<file path="src/rtl/mem_stage_sram_ctrl_pkg.sv">
// Shared widths, base address and FSM encoding for the memory-stage SRAM controller.
package mem_stage_sram_ctrl_pkg;
  localparam int WORD_LEN      = 32;
  localparam int SRAM_ADDR_LEN = 18;
  localparam int SRAM_DATA_LEN = 16;
  localparam int DATA_MEM_BASE = 1024;

  typedef enum logic [1:0] {
    MEMS_IDLE = 2'd0,
    MEMS_LOW  = 2'd1,
    MEMS_HIGH = 2'd2,
    MEMS_DONE = 2'd3
  } mems_state_e;

  // A single-cycle phase still needs a one-bit counter.
  function automatic int cnt_width(input int wait_cycles);
    return (wait_cycles > 1) ? $clog2(wait_cycles) : 1;
  endfunction
endpackage

</file>
<file path="src/rtl/mem_stage_sram_ctrl_phase_counter.sv">
// Wait-state counter for one 16-bit SRAM phase; tc_o marks the last held cycle.
module sram_phase_counter
  import mem_stage_sram_ctrl_pkg::*;
#(
  parameter int WAIT_CYCLES = 2
) (
  input  logic clk,
  input  logic rst,
  input  logic clr_i,
  input  logic en_i,
  output logic tc_o
);
  localparam int CW = cnt_width(WAIT_CYCLES);
  localparam logic [CW-1:0] LAST = CW'(WAIT_CYCLES - 1);

  logic [CW-1:0] cnt_q, cnt_d;

  always_comb begin
    cnt_d = cnt_q;
    if (clr_i)     cnt_d = '0;
    else if (en_i) cnt_d = cnt_q + CW'(1);
  end

  always_ff @(posedge clk or posedge rst) begin
    if (rst) cnt_q <= '0;
    else     cnt_q <= cnt_d;
  end

  assign tc_o = en_i && (cnt_q == LAST);
endmodule

</file>
<file path="src/rtl/mem_stage_sram_ctrl.sv">
// Memory stage: splits each 32-bit load/store into low/high 16-bit SRAM phases and
// holds ready low until the access completes.
module mem_stage_sram_ctrl
  import mem_stage_sram_ctrl_pkg::*;
#(
  parameter int WAIT_CYCLES = 2,
  parameter int BASE_ADDR   = DATA_MEM_BASE
) (
  input  logic                     clk,
  input  logic                     rst,
  input  logic                     MEM_R_EN,
  input  logic                     MEM_W_EN,
  input  logic [WORD_LEN-1:0]      ALURes,
  input  logic [WORD_LEN-1:0]      STVal,
  output logic [WORD_LEN-1:0]      memReadVal,
  output logic                     ready,
  output logic [SRAM_ADDR_LEN-1:0] SRAM_ADDR,
  output logic [SRAM_DATA_LEN-1:0] SRAM_WDATA,
  input  logic [SRAM_DATA_LEN-1:0] SRAM_RDATA,
  output logic                     SRAM_WE_EN,
  output logic                     SRAM_RD_EN,
  output logic [1:0]               debug_state_o
);
  mems_state_e state_q, state_d;

  logic                     req;
  logic                     tc;
  logic                     in_phase;
  logic                     wr_q;
  logic [SRAM_ADDR_LEN-2:0] idx_q, idx_d;
  logic [WORD_LEN-1:0]      st_q;
  logic [SRAM_DATA_LEN-1:0] lowbuf_q;
  logic [WORD_LEN-1:0]      rdval_q;

  assign req      = MEM_R_EN | MEM_W_EN;
  assign in_phase = (state_q == MEMS_LOW) || (state_q == MEMS_HIGH);
  // Out-of-range addresses wrap silently by truncating the word index.
  assign idx_d    = (SRAM_ADDR_LEN-1)'((ALURes - WORD_LEN'(BASE_ADDR)) >> 2);

  sram_phase_counter #(.WAIT_CYCLES(WAIT_CYCLES)) u_phase_cnt (
    .clk   (clk),
    .rst   (rst),
    .clr_i (tc || !in_phase),
    .en_i  (in_phase),
    .tc_o  (tc)
  );

  always_ff @(posedge clk or posedge rst) begin
    if (rst) state_q <= MEMS_IDLE;
    else     state_q <= state_d;
  end

  always_comb begin
    state_d = state_q;
    case (state_q)
      MEMS_IDLE: if (req) state_d = MEMS_LOW;
      MEMS_LOW:  if (tc)  state_d = MEMS_HIGH;
      MEMS_HIGH: if (tc)  state_d = MEMS_DONE;
      MEMS_DONE:          state_d = MEMS_IDLE;
      default:            state_d = MEMS_IDLE;
    endcase
  end

  always_comb begin
    ready      = 1'b0;
    SRAM_ADDR  = '0;
    SRAM_WDATA = '0;
    SRAM_WE_EN = 1'b0;
    SRAM_RD_EN = 1'b0;
    case (state_q)
      MEMS_IDLE: ready = !req;
      MEMS_LOW: begin
        SRAM_ADDR  = {idx_q, 1'b0};
        SRAM_WDATA = wr_q ? st_q[15:0] : '0;
        SRAM_WE_EN = wr_q;
        SRAM_RD_EN = !wr_q;
      end
      MEMS_HIGH: begin
        SRAM_ADDR  = {idx_q, 1'b1};
        SRAM_WDATA = wr_q ? st_q[31:16] : '0;
        SRAM_WE_EN = wr_q;
        SRAM_RD_EN = !wr_q;
      end
      MEMS_DONE: ready = 1'b1;
      default:   ready = 1'b0;
    endcase
  end

  // Request fields are captured once; the pipeline inputs are ignored until DONE.
  always_ff @(posedge clk or posedge rst) begin
    if (rst) begin
      wr_q     <= 1'b0;
      idx_q    <= '0;
      st_q     <= '0;
      lowbuf_q <= '0;
      rdval_q  <= '0;
    end else begin
      if (state_q == MEMS_IDLE && req) begin
        wr_q  <= MEM_W_EN;
        idx_q <= idx_d;
        st_q  <= STVal;
      end
      if (state_q == MEMS_LOW && tc && !wr_q)  lowbuf_q <= SRAM_RDATA;
      if (state_q == MEMS_HIGH && tc && !wr_q) rdval_q  <= {SRAM_RDATA, lowbuf_q};
    end
  end

  assign memReadVal    = rdval_q;
  assign debug_state_o = state_q;
endmodule

</file>
<file path="config.mk">
export PLATFORM = asap7
export DESIGN_NAME = mem_stage_sram_ctrl
export DESIGN_NICKNAME = d
export VERILOG_FILES = /design/src/rtl/mem_stage_sram_ctrl_pkg.sv /design/src/rtl/mem_stage_sram_ctrl_phase_counter.sv /design/src/rtl/mem_stage_sram_ctrl.sv
export SDC_FILE = /design/constraint.sdc
export NUM_CORES = 1
export LEC_CHECK = 0
export BUFFER_PORTS_ARGS = -buffer_cell BUFx2_ASAP7_75t_R
export CORE_ASPECT_RATIO = 1.25
export CORE_MARGIN = 1.2
export CORE_UTILIZATION = 40
export CORNER = WC
export DETAILED_ROUTE_END_ITERATION = 8
export MAX_ROUTING_LAYER = M5
export PLACE_DENSITY_LB_ADDON = 0.12
export SYNTH_ARGS = -nofsm -noshare
export SYNTH_HDL_FRONTEND = slang
export SYNTH_HIERARCHICAL = 1
export SYNTH_MINIMUM_KEEP_SIZE = 0
export SYNTH_SLANG_ARGS = --single-unit
</file>
<file path="constraint.sdc">
# times in ps, capacitances in fF
create_clock -name clk -period 640 [get_ports clk]
set_input_delay 128 -clock clk [delete_from_list [all_inputs] [get_ports clk]]
set_output_delay 128 -clock clk [all_outputs]
set_load 1 [all_outputs]
</file>
==> results of run 1 <==
==> per-layer routing <==
layer | GRT usage (%) | wire length (microns) | vias to the layer above
M1 | - | - | 2140
M2 | 16.39 | 633 | 3051
M3 | 16.98 | 883 | 339
M4 | 2.546 | 137 | 81
M5 | 3.164 | 86 | 0
M6 | - | 0 | 0
M7 | - | 0 | -
==> metrics by stage <==
step / power, mW / instance area (sq um) / util [%] / hold slack (ps) / std cells
finish: 0.7372 / 93.97 / 49.38 / 34.28 / 878
global route: 0.7709 / 93.97 / 49.38 / 25.12 / 878
CTS: 0.7436 / 93.97 / 49.38 / 29.69 / 878
detailed placement: 0.6690 / 92.44 / 48.57 / 83.14 / 863
global placement: 0.6647 / 92.44 / 48.57 / 82.58 / 863
floorplan: 0.5831 / 81.85 / - / 79.04 / 647
==> state kept, by name (all words and copies together) (netlist names) <==
name and flops:
lowbuf_q 16, wr_q 1, memReadVal 32, idx_q 17
debug_state_o 2, u_phase_cnt/cnt_q 1, st_q 32
==> logic make-up after synthesis <==
logic type | after synthesis | synth area share (%)
AO/OA/AOI/OAI | 125 | 17.90
XOR/XNOR | 5 | 1.053
buffers and inverters | 151 | 11.02
flip-flops | 101 | 49.39
other | 2 | 0.1128
AND/OR/NAND/NOR | 164 | 20.52
==> cell usage in the layout (no fill, tap or decap), drive strengths merged, types with 3 or more instances in the layout <==
cell and n:
BUF 162, INV 106, DFFASRHQN 101, TIEHI 101, OA21 61, AOI21 51
AND5 48, OR2 45, AND3 34, NOR2 22, AND2 5, OR4 5
OAI21 4, XNOR2 4, OA211 3
==> power by group through the flow <==
stage	registers, mW	logic [mW]	clock network [mW]
floorplan	0.284	0.299	0
global placement	0.288	0.376	0
detailed placement	0.289	0.380	0
CTS	0.284	0.381	0.0782
global route	0.288	0.400	0.0823
finish	0.284	0.377	0.0761
==> worst max path at each step <==
stage	start	end	slack, ps	depth (start not counted)
final	debug_state_o[1]	SRAM_WE_EN	45	4
after global routing	debug_state_o[1]	SRAM_WE_EN	26	4
after detailed placement	debug_state_o[0]	st_q[18]	102	5
after CTS	debug_state_o[1]	SRAM_WE_EN	43	4
after floorplan	rst	debug_state_o[0]	43	1
after global placement	debug_state_o[0]	st_q[22]	106	5
==> final cells by class <==
| class | count | area share (%) |
|---|---|---|
| clock buffers | 10 | 1.164 |
| clock inverters | 5 | 0.4655 |
| inverters | 101 | 4.779 |
| multi-input cells | 294 | 32.57 |
| flip-flops and latches | 101 | 40.74 |
| well taps | 114 | 3.538 |
| tie cells | 101 | 4.701 |
| repair buffers | 152 | 12.04 |
==> flow_summary.yaml, run 1 <==
clock_network:
  clockBufferDepth: 2
  clkSlewWorstSetupHoldPaths_ps: 43
  hold_buffers: 0
  postCtsSetupBuffers: 0
  cts_num_sinks: 101
  cts_tree: "done"
  insertion_delay_ps: 97
  root_buffer: "BUFx4"
  numCtsBuffers: 9
  post_cts_resized: 0
  htree_num_levels: 3
worst_setup_path:
  end_kind: "primary output"
  arrival_ps: 467
  reg2reg_depth: 5
  critPathMaxFanout: 20
  slowest_delay_ps: 120
  critPathSlowestCell: "DFFASRHQNx1"
  start_kind: "register"
  path_cells: "XNOR2x2 > BUFx2 > NOR2x1 > BUFx2"
  path_class: "register to primary output"
  r2r_start: "debug_state_o[0]"
  r2r-end: "st_q[18]"
  critPathRequiredTime_ps: 512
  reg2reg_slack_ps: 102
  crit_family: "buffers and inverters"
  worst-path-buf-inv: 2
  crit_top_cell: "BUFx2"
global_routing:
  grt_pass1_wl_mm: 2.765
  grt_pass1_vias: 5627
  grt_overflow: 0
  grt_max_degree: 64
  grt_use_total_pct: 10.44
die:
  io_pins: 155
  core_region_area_sq_um: 190.3
  die-area_sq_um: 266.8
  die_y_microns: 17.96
  start_util_pct: 40.73
  rows: 57
  die_width_microns: 14.85
placement:
  portBuffers: 139
  post-place-ws_ps: 102.0
  gp_congestion: 0.5903
  dp_hpwl_mm: 1.229
sta:
  rsz0062_at_grt: "no"
  period_needed_ps: 595.1
  setup_slack_ps: 44.87
  relSlewSlack_pct: 15.29
  finalCritPeriodShare_pct: 92.99
  maxSlewViolCount: 0
  tightest_slew_ps: 271.1
  max_freq_mhz: 1680
  setup_viol: 0
  tns_ps: 0
  hold_viol_final: 0
  skew_ps: 7.447
finish:
  multi_input_area_sq_um: 30.60
  drive_gt1_share_pct: 38.09
  nets: 844
  area_growth_pct: 21.21
  seq_area_sq_um: 38.29
  diodes: 0
  nFillCells: 1052
min_path:
  hold_path.class: "input pin to asynchronous set/reset pin"
drt:
  drtIter0Drc: 190
  drtPass1Iterations: 4
  drc_errors: 0
  wirelength_mm: 1.741
  vias: 5611
  wl_per_cell_microns: 1.983
  via_per_inst: 6.391
  drtAntennaViolNets: 0
yosys:
  syn_area_sq_um: 77.52
  synth_top_area_share_pct: 49.39
  synth.most_common_cell: "DFFASRHQNx1"
  synthFlopType: "DFFASRHQNx1"
  synth.ff_latch_count: 101
  synth_area_leaders: "DFFASRHQNx1 49%, OA21x2 8.0%, AOI21x1 7.7%"
  synth_top_cells_by_count: "101 x DFFASRHQNx1, 100 x INVx1, 61 x OA21x2"
  ys_warn_count: 33
  ys_seq_area_share_pct: 49.39
  syn_inst: 548
  synth.distinct_cells: 29
  async_reset_ff_share_pct: 100.0
  synth.largest_area_cell: "DFFASRHQNx1"
  syn_avg_cell_area_sq_um: 0.1415
power:
  p_int_mw: 0.4650
  p_leak_nw: 884.0
  clkPwrFrac_pct: 10.3
  p_seq_share_pct: 38.5
  ir_drop_v: 0.002140
  switching_share_pct: 36.80
  switching_power_mw: 0.2713
  powerDensity_nw_per_um2: 7845
  power_frac_comb_pct: 51.2
flow_run:
  max_cap_viol_count: 0
outcome:
  outcome: "finished, final reports clean"
Power figures use the tool's default switching activity.
==> run 2, diff against run 1 <==
Settings changed: ABC_AREA set to 1.
==> flow_summary.yaml, run 2 <==
finish:
  nFillCells: 946
  fin_area_sq_um: 88.73
  drive_gt1_share_pct: 31.02
  diodes: 0
  fin_cells: 814
  area_growth_pct: 25.23
  layout_common_cells: "140 x BUFx2, 101 x DFFASRHQNx1, 101 x TIEHIx1, 99 x NOR2x1, 81 x AO21x1"
  nets: 786
  final_common_cell: "BUFx2"
yosys:
  synthAdderAreaFrac_pct: 0
  synth_top_cells_by_count: "101 x DFFASRHQNx1, 99 x NOR2x1, 81 x AO21x1"
  ys_warn_count: 33
  syn_area_sq_um: 70.86
  synth-simple-area-share_pct: 20.35
  synth.ff_latch_count: 101
  synth_area_leaders: "DFFASRHQNx1 54%, NOR2x1 12%, AO21x1 10%"
  synth.largest_area_cell: "DFFASRHQNx1"
  syn_inst: 470
  synth_top_area_share_pct: 54.03
  ys_seq_area_share_pct: 54.03
  async_reset_ff_share_pct: 100.0
  synth_compound_gate_area_share_pct: 17.65
  synth_comb_area_leader: "simple AND/OR/NAND/NOR gates"
  synth.distinct_cells: 28
  synth.most_common_cell: "DFFASRHQNx1"
  syn_avg_cell_area_sq_um: 0.1508
  yosys.area_share.xor_xnor_pct: 0.6790
  synthFlopType: "DFFASRHQNx1"
power:
  switching_power_mw: 0.2812
  p_int_mw: 0.4841
  power_frac_comb_pct: 47.2
  ir_drop_v: 0.001967
  switching_share_pct: 36.71
  powerDensity_nw_per_um2: 8634
  p_leak_nw: 786.4
  p_seq_share_pct: 41.1
  power_mw: 0.7661
  clkPwrFrac_pct: 11.8
min_path:
  hold_path.class: "input pin to asynchronous set/reset pin"
clock_network:
  cts_num_sinks: 101
  root_buffer: "BUFx4"
  numCtsBuffers: 9
  htree_num_levels: 3
  clockBufferDepth: 2
  hold_buffers: 0
  insertion_delay_ps: 96
  cts_tree: "done"
  clkSlewWorstSetupHoldPaths_ps: 43
flow_run:
  max_cap_viol_count: 0
sta:
  finalCritPeriodShare_pct: 95.03
  relSlewSlack_pct: 18.79
  period_needed_ps: 608.2
  setup_slack_ps: 31.79
  setup_viol: 0
  tns_ps: 0
  maxSlewViolCount: 0
  max_freq_mhz: 1644
  hold_viol_final: 0
  skew_ps: 6.150
  tightest_slew_ps: 259.9
  rsz0062_at_grt: "no"
global_routing:
  grt_pass1_wl_mm: 2.311
  grt_use_total_pct: 9.280
  grt_pass1_vias: 4803
  grt_max_degree: 91
  grt_overflow: 0
die:
  start_util_pct: 41.10
  die-area_sq_um: 247.2
  core_region_area_sq_um: 172.4
  die_y_microns: 17.28
  rows: 54
  die_width_microns: 14.30
  io_pins: 155
drt:
  wirelength_mm: 1.418
  wl_m3_microns: 662
  via_per_inst: 5.925
  wl_m2_microns: 578
  drtIter0Drc: 93
  m4_length_microns: 91
  vias: 4823
  drc_errors: 0
  drtPass1Iterations: 3
  drtAntennaViolNets: 0
  wl_per_cell_microns: 1.742
placement:
  gp_congestion: 0.5705
  dpl.cell_count: 798
  portBuffers: 139
  dp_hpwl_mm: 1.005
  post-place-ws_ps: 84.44
  place_area_sq_um: 86.66
worst_setup_path:
  critPathRequiredTime_ps: 512
  path_class: "register to primary output"
  critPathMaxFanout: 16
  arrival_ps: 480
  end_kind: "primary output"
  start_kind: "register"
outcome:
  outcome: "finished, final reports clean"
==> run 2: cell type report <==
cell class	count	area (sq um)	share of cell area [%]
sequential	101	38.29	43.15
multi-input combinational	288	27.41	30.89
timing repair buffer	145	10.82	12.19
tie	101	4.418	4.979
tap	108	3.149	3.549
inverter	56	2.683	3.023
clock buffer	14	1.852	2.087
clock inverter	1	0.1166	0.1314
==> run 2: repair_timing <==
item / 4_1_cts / 5_1_grt
endpoints found under the hold margin: 0 / 0
resized for setup: 2 / 0
setup buffers: 0 / 1
setup endpoints to repair: 16 / 15
==> run 2: metrics by stage <==
stage	hold slack (ps)	utilization, %
2_1_floorplan	82.34	-
5_1_grt	22.11	51.46
4_1_cts	28.13	51.42
3_3_place_gp	85.24	50.26
6_report	32.19	51.46
3_5_place_dp	86.54	50.26
==> run 2: kinds of logic (layout without fill, tap and decap cells) <==
group,Yosys count,after routing
AOI/OAI and AO/OA,125,125
other,2,101
DFF,101,101
xor gates and xnor gates,3,3
and+or+nand+nor,160,160
buffers and inverters,79,216
==> run 2: power groups by stage <==
stage | combinational [mW] | clock (mW) | sequential, mW
6_report | 0.361 | 0.0900 | 0.315
5_1_grt | 0.385 | 0.0966 | 0.320
4_1_cts | 0.364 | 0.0925 | 0.316
3_5_place_dp | 0.361 | 0 | 0.320
3_3_place_gp | 0.359 | 0 | 0.319
2_1_floorplan | 0.279 | 0 | 0.315
==> run 2: path summary, 6_finish.rpt <==
check / start / end / cells past startpoint / slack (ps)
worst max-delay path: debug_state_o[0] / SRAM_WDATA[6] / 7 / 32
worst min-delay path: rst / u_phase_cnt/cnt_q / 2 / 32
worst max register to register: debug_state_o[1] / memReadVal[11] / 9 / 89
worst min register to register: idx_q[11] / idx_q[11] / 1 / 86
max in group asynchronous: rst / st_q[17] / 3 / 405
min in group clk: STVal[26] / st_q[26] / 2 / 55
==> run 2: metal layers <==
metal	part of all wire (%)	vias up	GRT usage (%)
M7	0	-	-
M6	0	0	-
M5	6.1	0	3.490
M4	6.4	84	2.154
M3	47	229	13.52
M2	41	2669	15.96
M1	-	1841	-
==> run 2: worst max-delay path, stage by stage (launching register included) <==
cell and delay, ps:
DFFASRHQNx1 128, INVx3 31, NOR2x2 28, INVx3 21
BUFx3 66, OAI22x1 34, AND2x2 38, BUFx2 31
==> run 3, diff against run 2 <==
Settings changed: ABC_CLOCK_PERIOD_IN_PS set to 640, CELL_PAD_IN_SITES_DETAIL_PLACEMENT set to 1, CELL_PAD_IN_SITES_GLOBAL_PLACEMENT set to 2, CORE_UTILIZATION 40 to 35.
==> flow_summary.yaml, run 3 (synthesis gave the netlist of run 2 again) <==
outcome:
  outcome: "finished, final reports clean"
sta:
  tns_ps: 0
  setup_viol: 0
  skew_ps: 8.478
  period_needed_ps: 609.5
  rsz0062_at_grt: "no"
  relSlewSlack_pct: 21.70
  maxSlewViolCount: 0
  hold_viol_final: 0
  max_freq_mhz: 1641
  tightest_slew_ps: 250.6
  finalCritPeriodShare_pct: 95.23
power:
  powerDensity_nw_per_um2: 8461
  p_leak_nw: 775.4
  power_mw: 0.7492
  ir_drop_v: 0.001664
worst_setup_path:
  path_class: "register to primary output"
  reg2reg_slack_ps: 93
  start_kind: "register"
  r2r-end: "memReadVal[12]"
  critPathMaxFanout: 16
  arrival_ps: 481
  reg2reg_depth: 8
  r2r_start: "debug_state_o[0]"
  critPathRequiredTime_ps: 512
  end_kind: "primary output"
drt:
  wirelength_mm: 1.514
  wl_m3_microns: 722
  wl_per_cell_microns: 1.837
  drc_errors: 0
  drtIter0Drc: 82
  vias: 4752
  via_per_inst: 5.767
  m4_length_microns: 115
  drtPass1Iterations: 4
  wl_m2_microns: 583
  drtAntennaViolNets: 0
die:
  core_region_area_sq_um: 197.9
  die_width_microns: 15.13
  io_pins: 155
  die_y_microns: 18.31
  rows: 58
  start_util_pct: 35.81
  die-area_sq_um: 276.9
clock_network:
  insertion_delay_ps: 98
  cts_num_sinks: 101
  root_buffer: "BUFx4"
  clockBufferDepth: 2
  hold_buffers: 0
  cts_tree: "done"
  htree_num_levels: 3
  clkSlewWorstSetupHoldPaths_ps: 47
  numCtsBuffers: 9
global_routing:
  gr-usage-m2_pct: 13.70
  grt.busiest_layer: "M2"
  grt_use_total_pct: 8.792
  grt_max_degree: 69
  grt_pass1_vias: 4890
  grt_pass1_wl_mm: 2.423
  use_m3_pct: 13.47
  grt_overflow: 0
  grt_util_m4_pct: 2.658
finish:
  multi_input_area_sq_um: 27.41
  diodes: 0
  nets: 788
  area_growth_pct: 24.96
  layout_common_cells: "142 x BUFx2, 101 x DFFASRHQNx1, 101 x TIEHIx1, 99 x NOR2x1, 81 x AO21x1"
  nFillCells: 1314
  final_common_cell: "BUFx2"
  seq_area_sq_um: 38.29
  drive_gt1_share_pct: 31.21
flow_run:
  max_cap_viol_count: 0
placement:
  dp_hpwl_mm: 1.101
  gp_congestion: 0.5818
  portBuffers: 139
min_path:
  hold_path.class: "input pin to asynchronous set/reset pin"
-- run 3: how the worst max path moves through the flow --
stage	start	slack [ps]	depth (start not counted)	end
floorplan	rst	43	1	debug_state_o[0]
global placement	debug_state_o[1]	92	9	memReadVal[13]
detailed placement	debug_state_o[1]	83	9	memReadVal[14]
CTS	debug_state_o[1]	12	7	SRAM_WDATA[3]
global route	debug_state_o[0]	3	7	SRAM_WDATA[3]
finish	debug_state_o[0]	31	7	SRAM_WDATA[3]
-- run 3: layer usage --
| metal | up-vias | share of wire (%) |
|---|---|---|
| M4 | 80 | 7.6 |
| M3 | 212 | 48 |
| M2 | 2615 | 39 |
| M5 | 0 | 6.1 |
| M6 | 0 | 0 |
| M7 | - | 0 |
| M1 | 1845 | - |
-- run 3: critical path: stages (launching register included) --
cell and delay [ps]:
DFFASRHQNx1 129, INVx3 31, NOR2x2 27, INVx3 22, BUFx3 66, OAI22x1 34, AND2x2 38, BUFx2 31
-- run 3: cell type report --
cell class / count / area share [%]
clock inverters: 5 / 0.5105
tie cells: 101 / 4.989
flip-flops and latches: 101 / 43.24
repair buffers: 147 / 12.33
clock buffers: 10 / 1.120
well taps: 116 / 3.820
multi-input cells: 288 / 30.96
inverters: 56 / 3.030
-- run 3: through the flow --
stage          hold slack (ps)  instances  worst slack [ps]  area (sq um)  utilization [%]
6_report                 29.80        824             30.51         88.54            44.75
5_1_grt                  23.32        824             2.900         88.54            44.75
4_1_cts                  26.22        823             11.57         88.47            44.71
3_5_place_dp             88.35        808             83.47         87.00            43.97
3_3_place_gp             85.08        808             91.79         87.00            43.97
2_1_floorplan            82.34        569             43.27         75.19                -
-- run 3: report_power, final --
group | leakage, nW | internal [mW] | total [mW] | switching (mW)
Sequential | 242 | 0.258 | 0.314 | 0.0560
Combinational | 510 | 0.182 | 0.361 | 0.179
Clock | 23.2 | 0.0246 | 0.0738 | 0.0492
-- run 3: repair_timing --
item,4_1_cts,5_1_grt
endpoints found under the setup margin,16,16
gates resized for setup,2,0
setup buffers,0,1
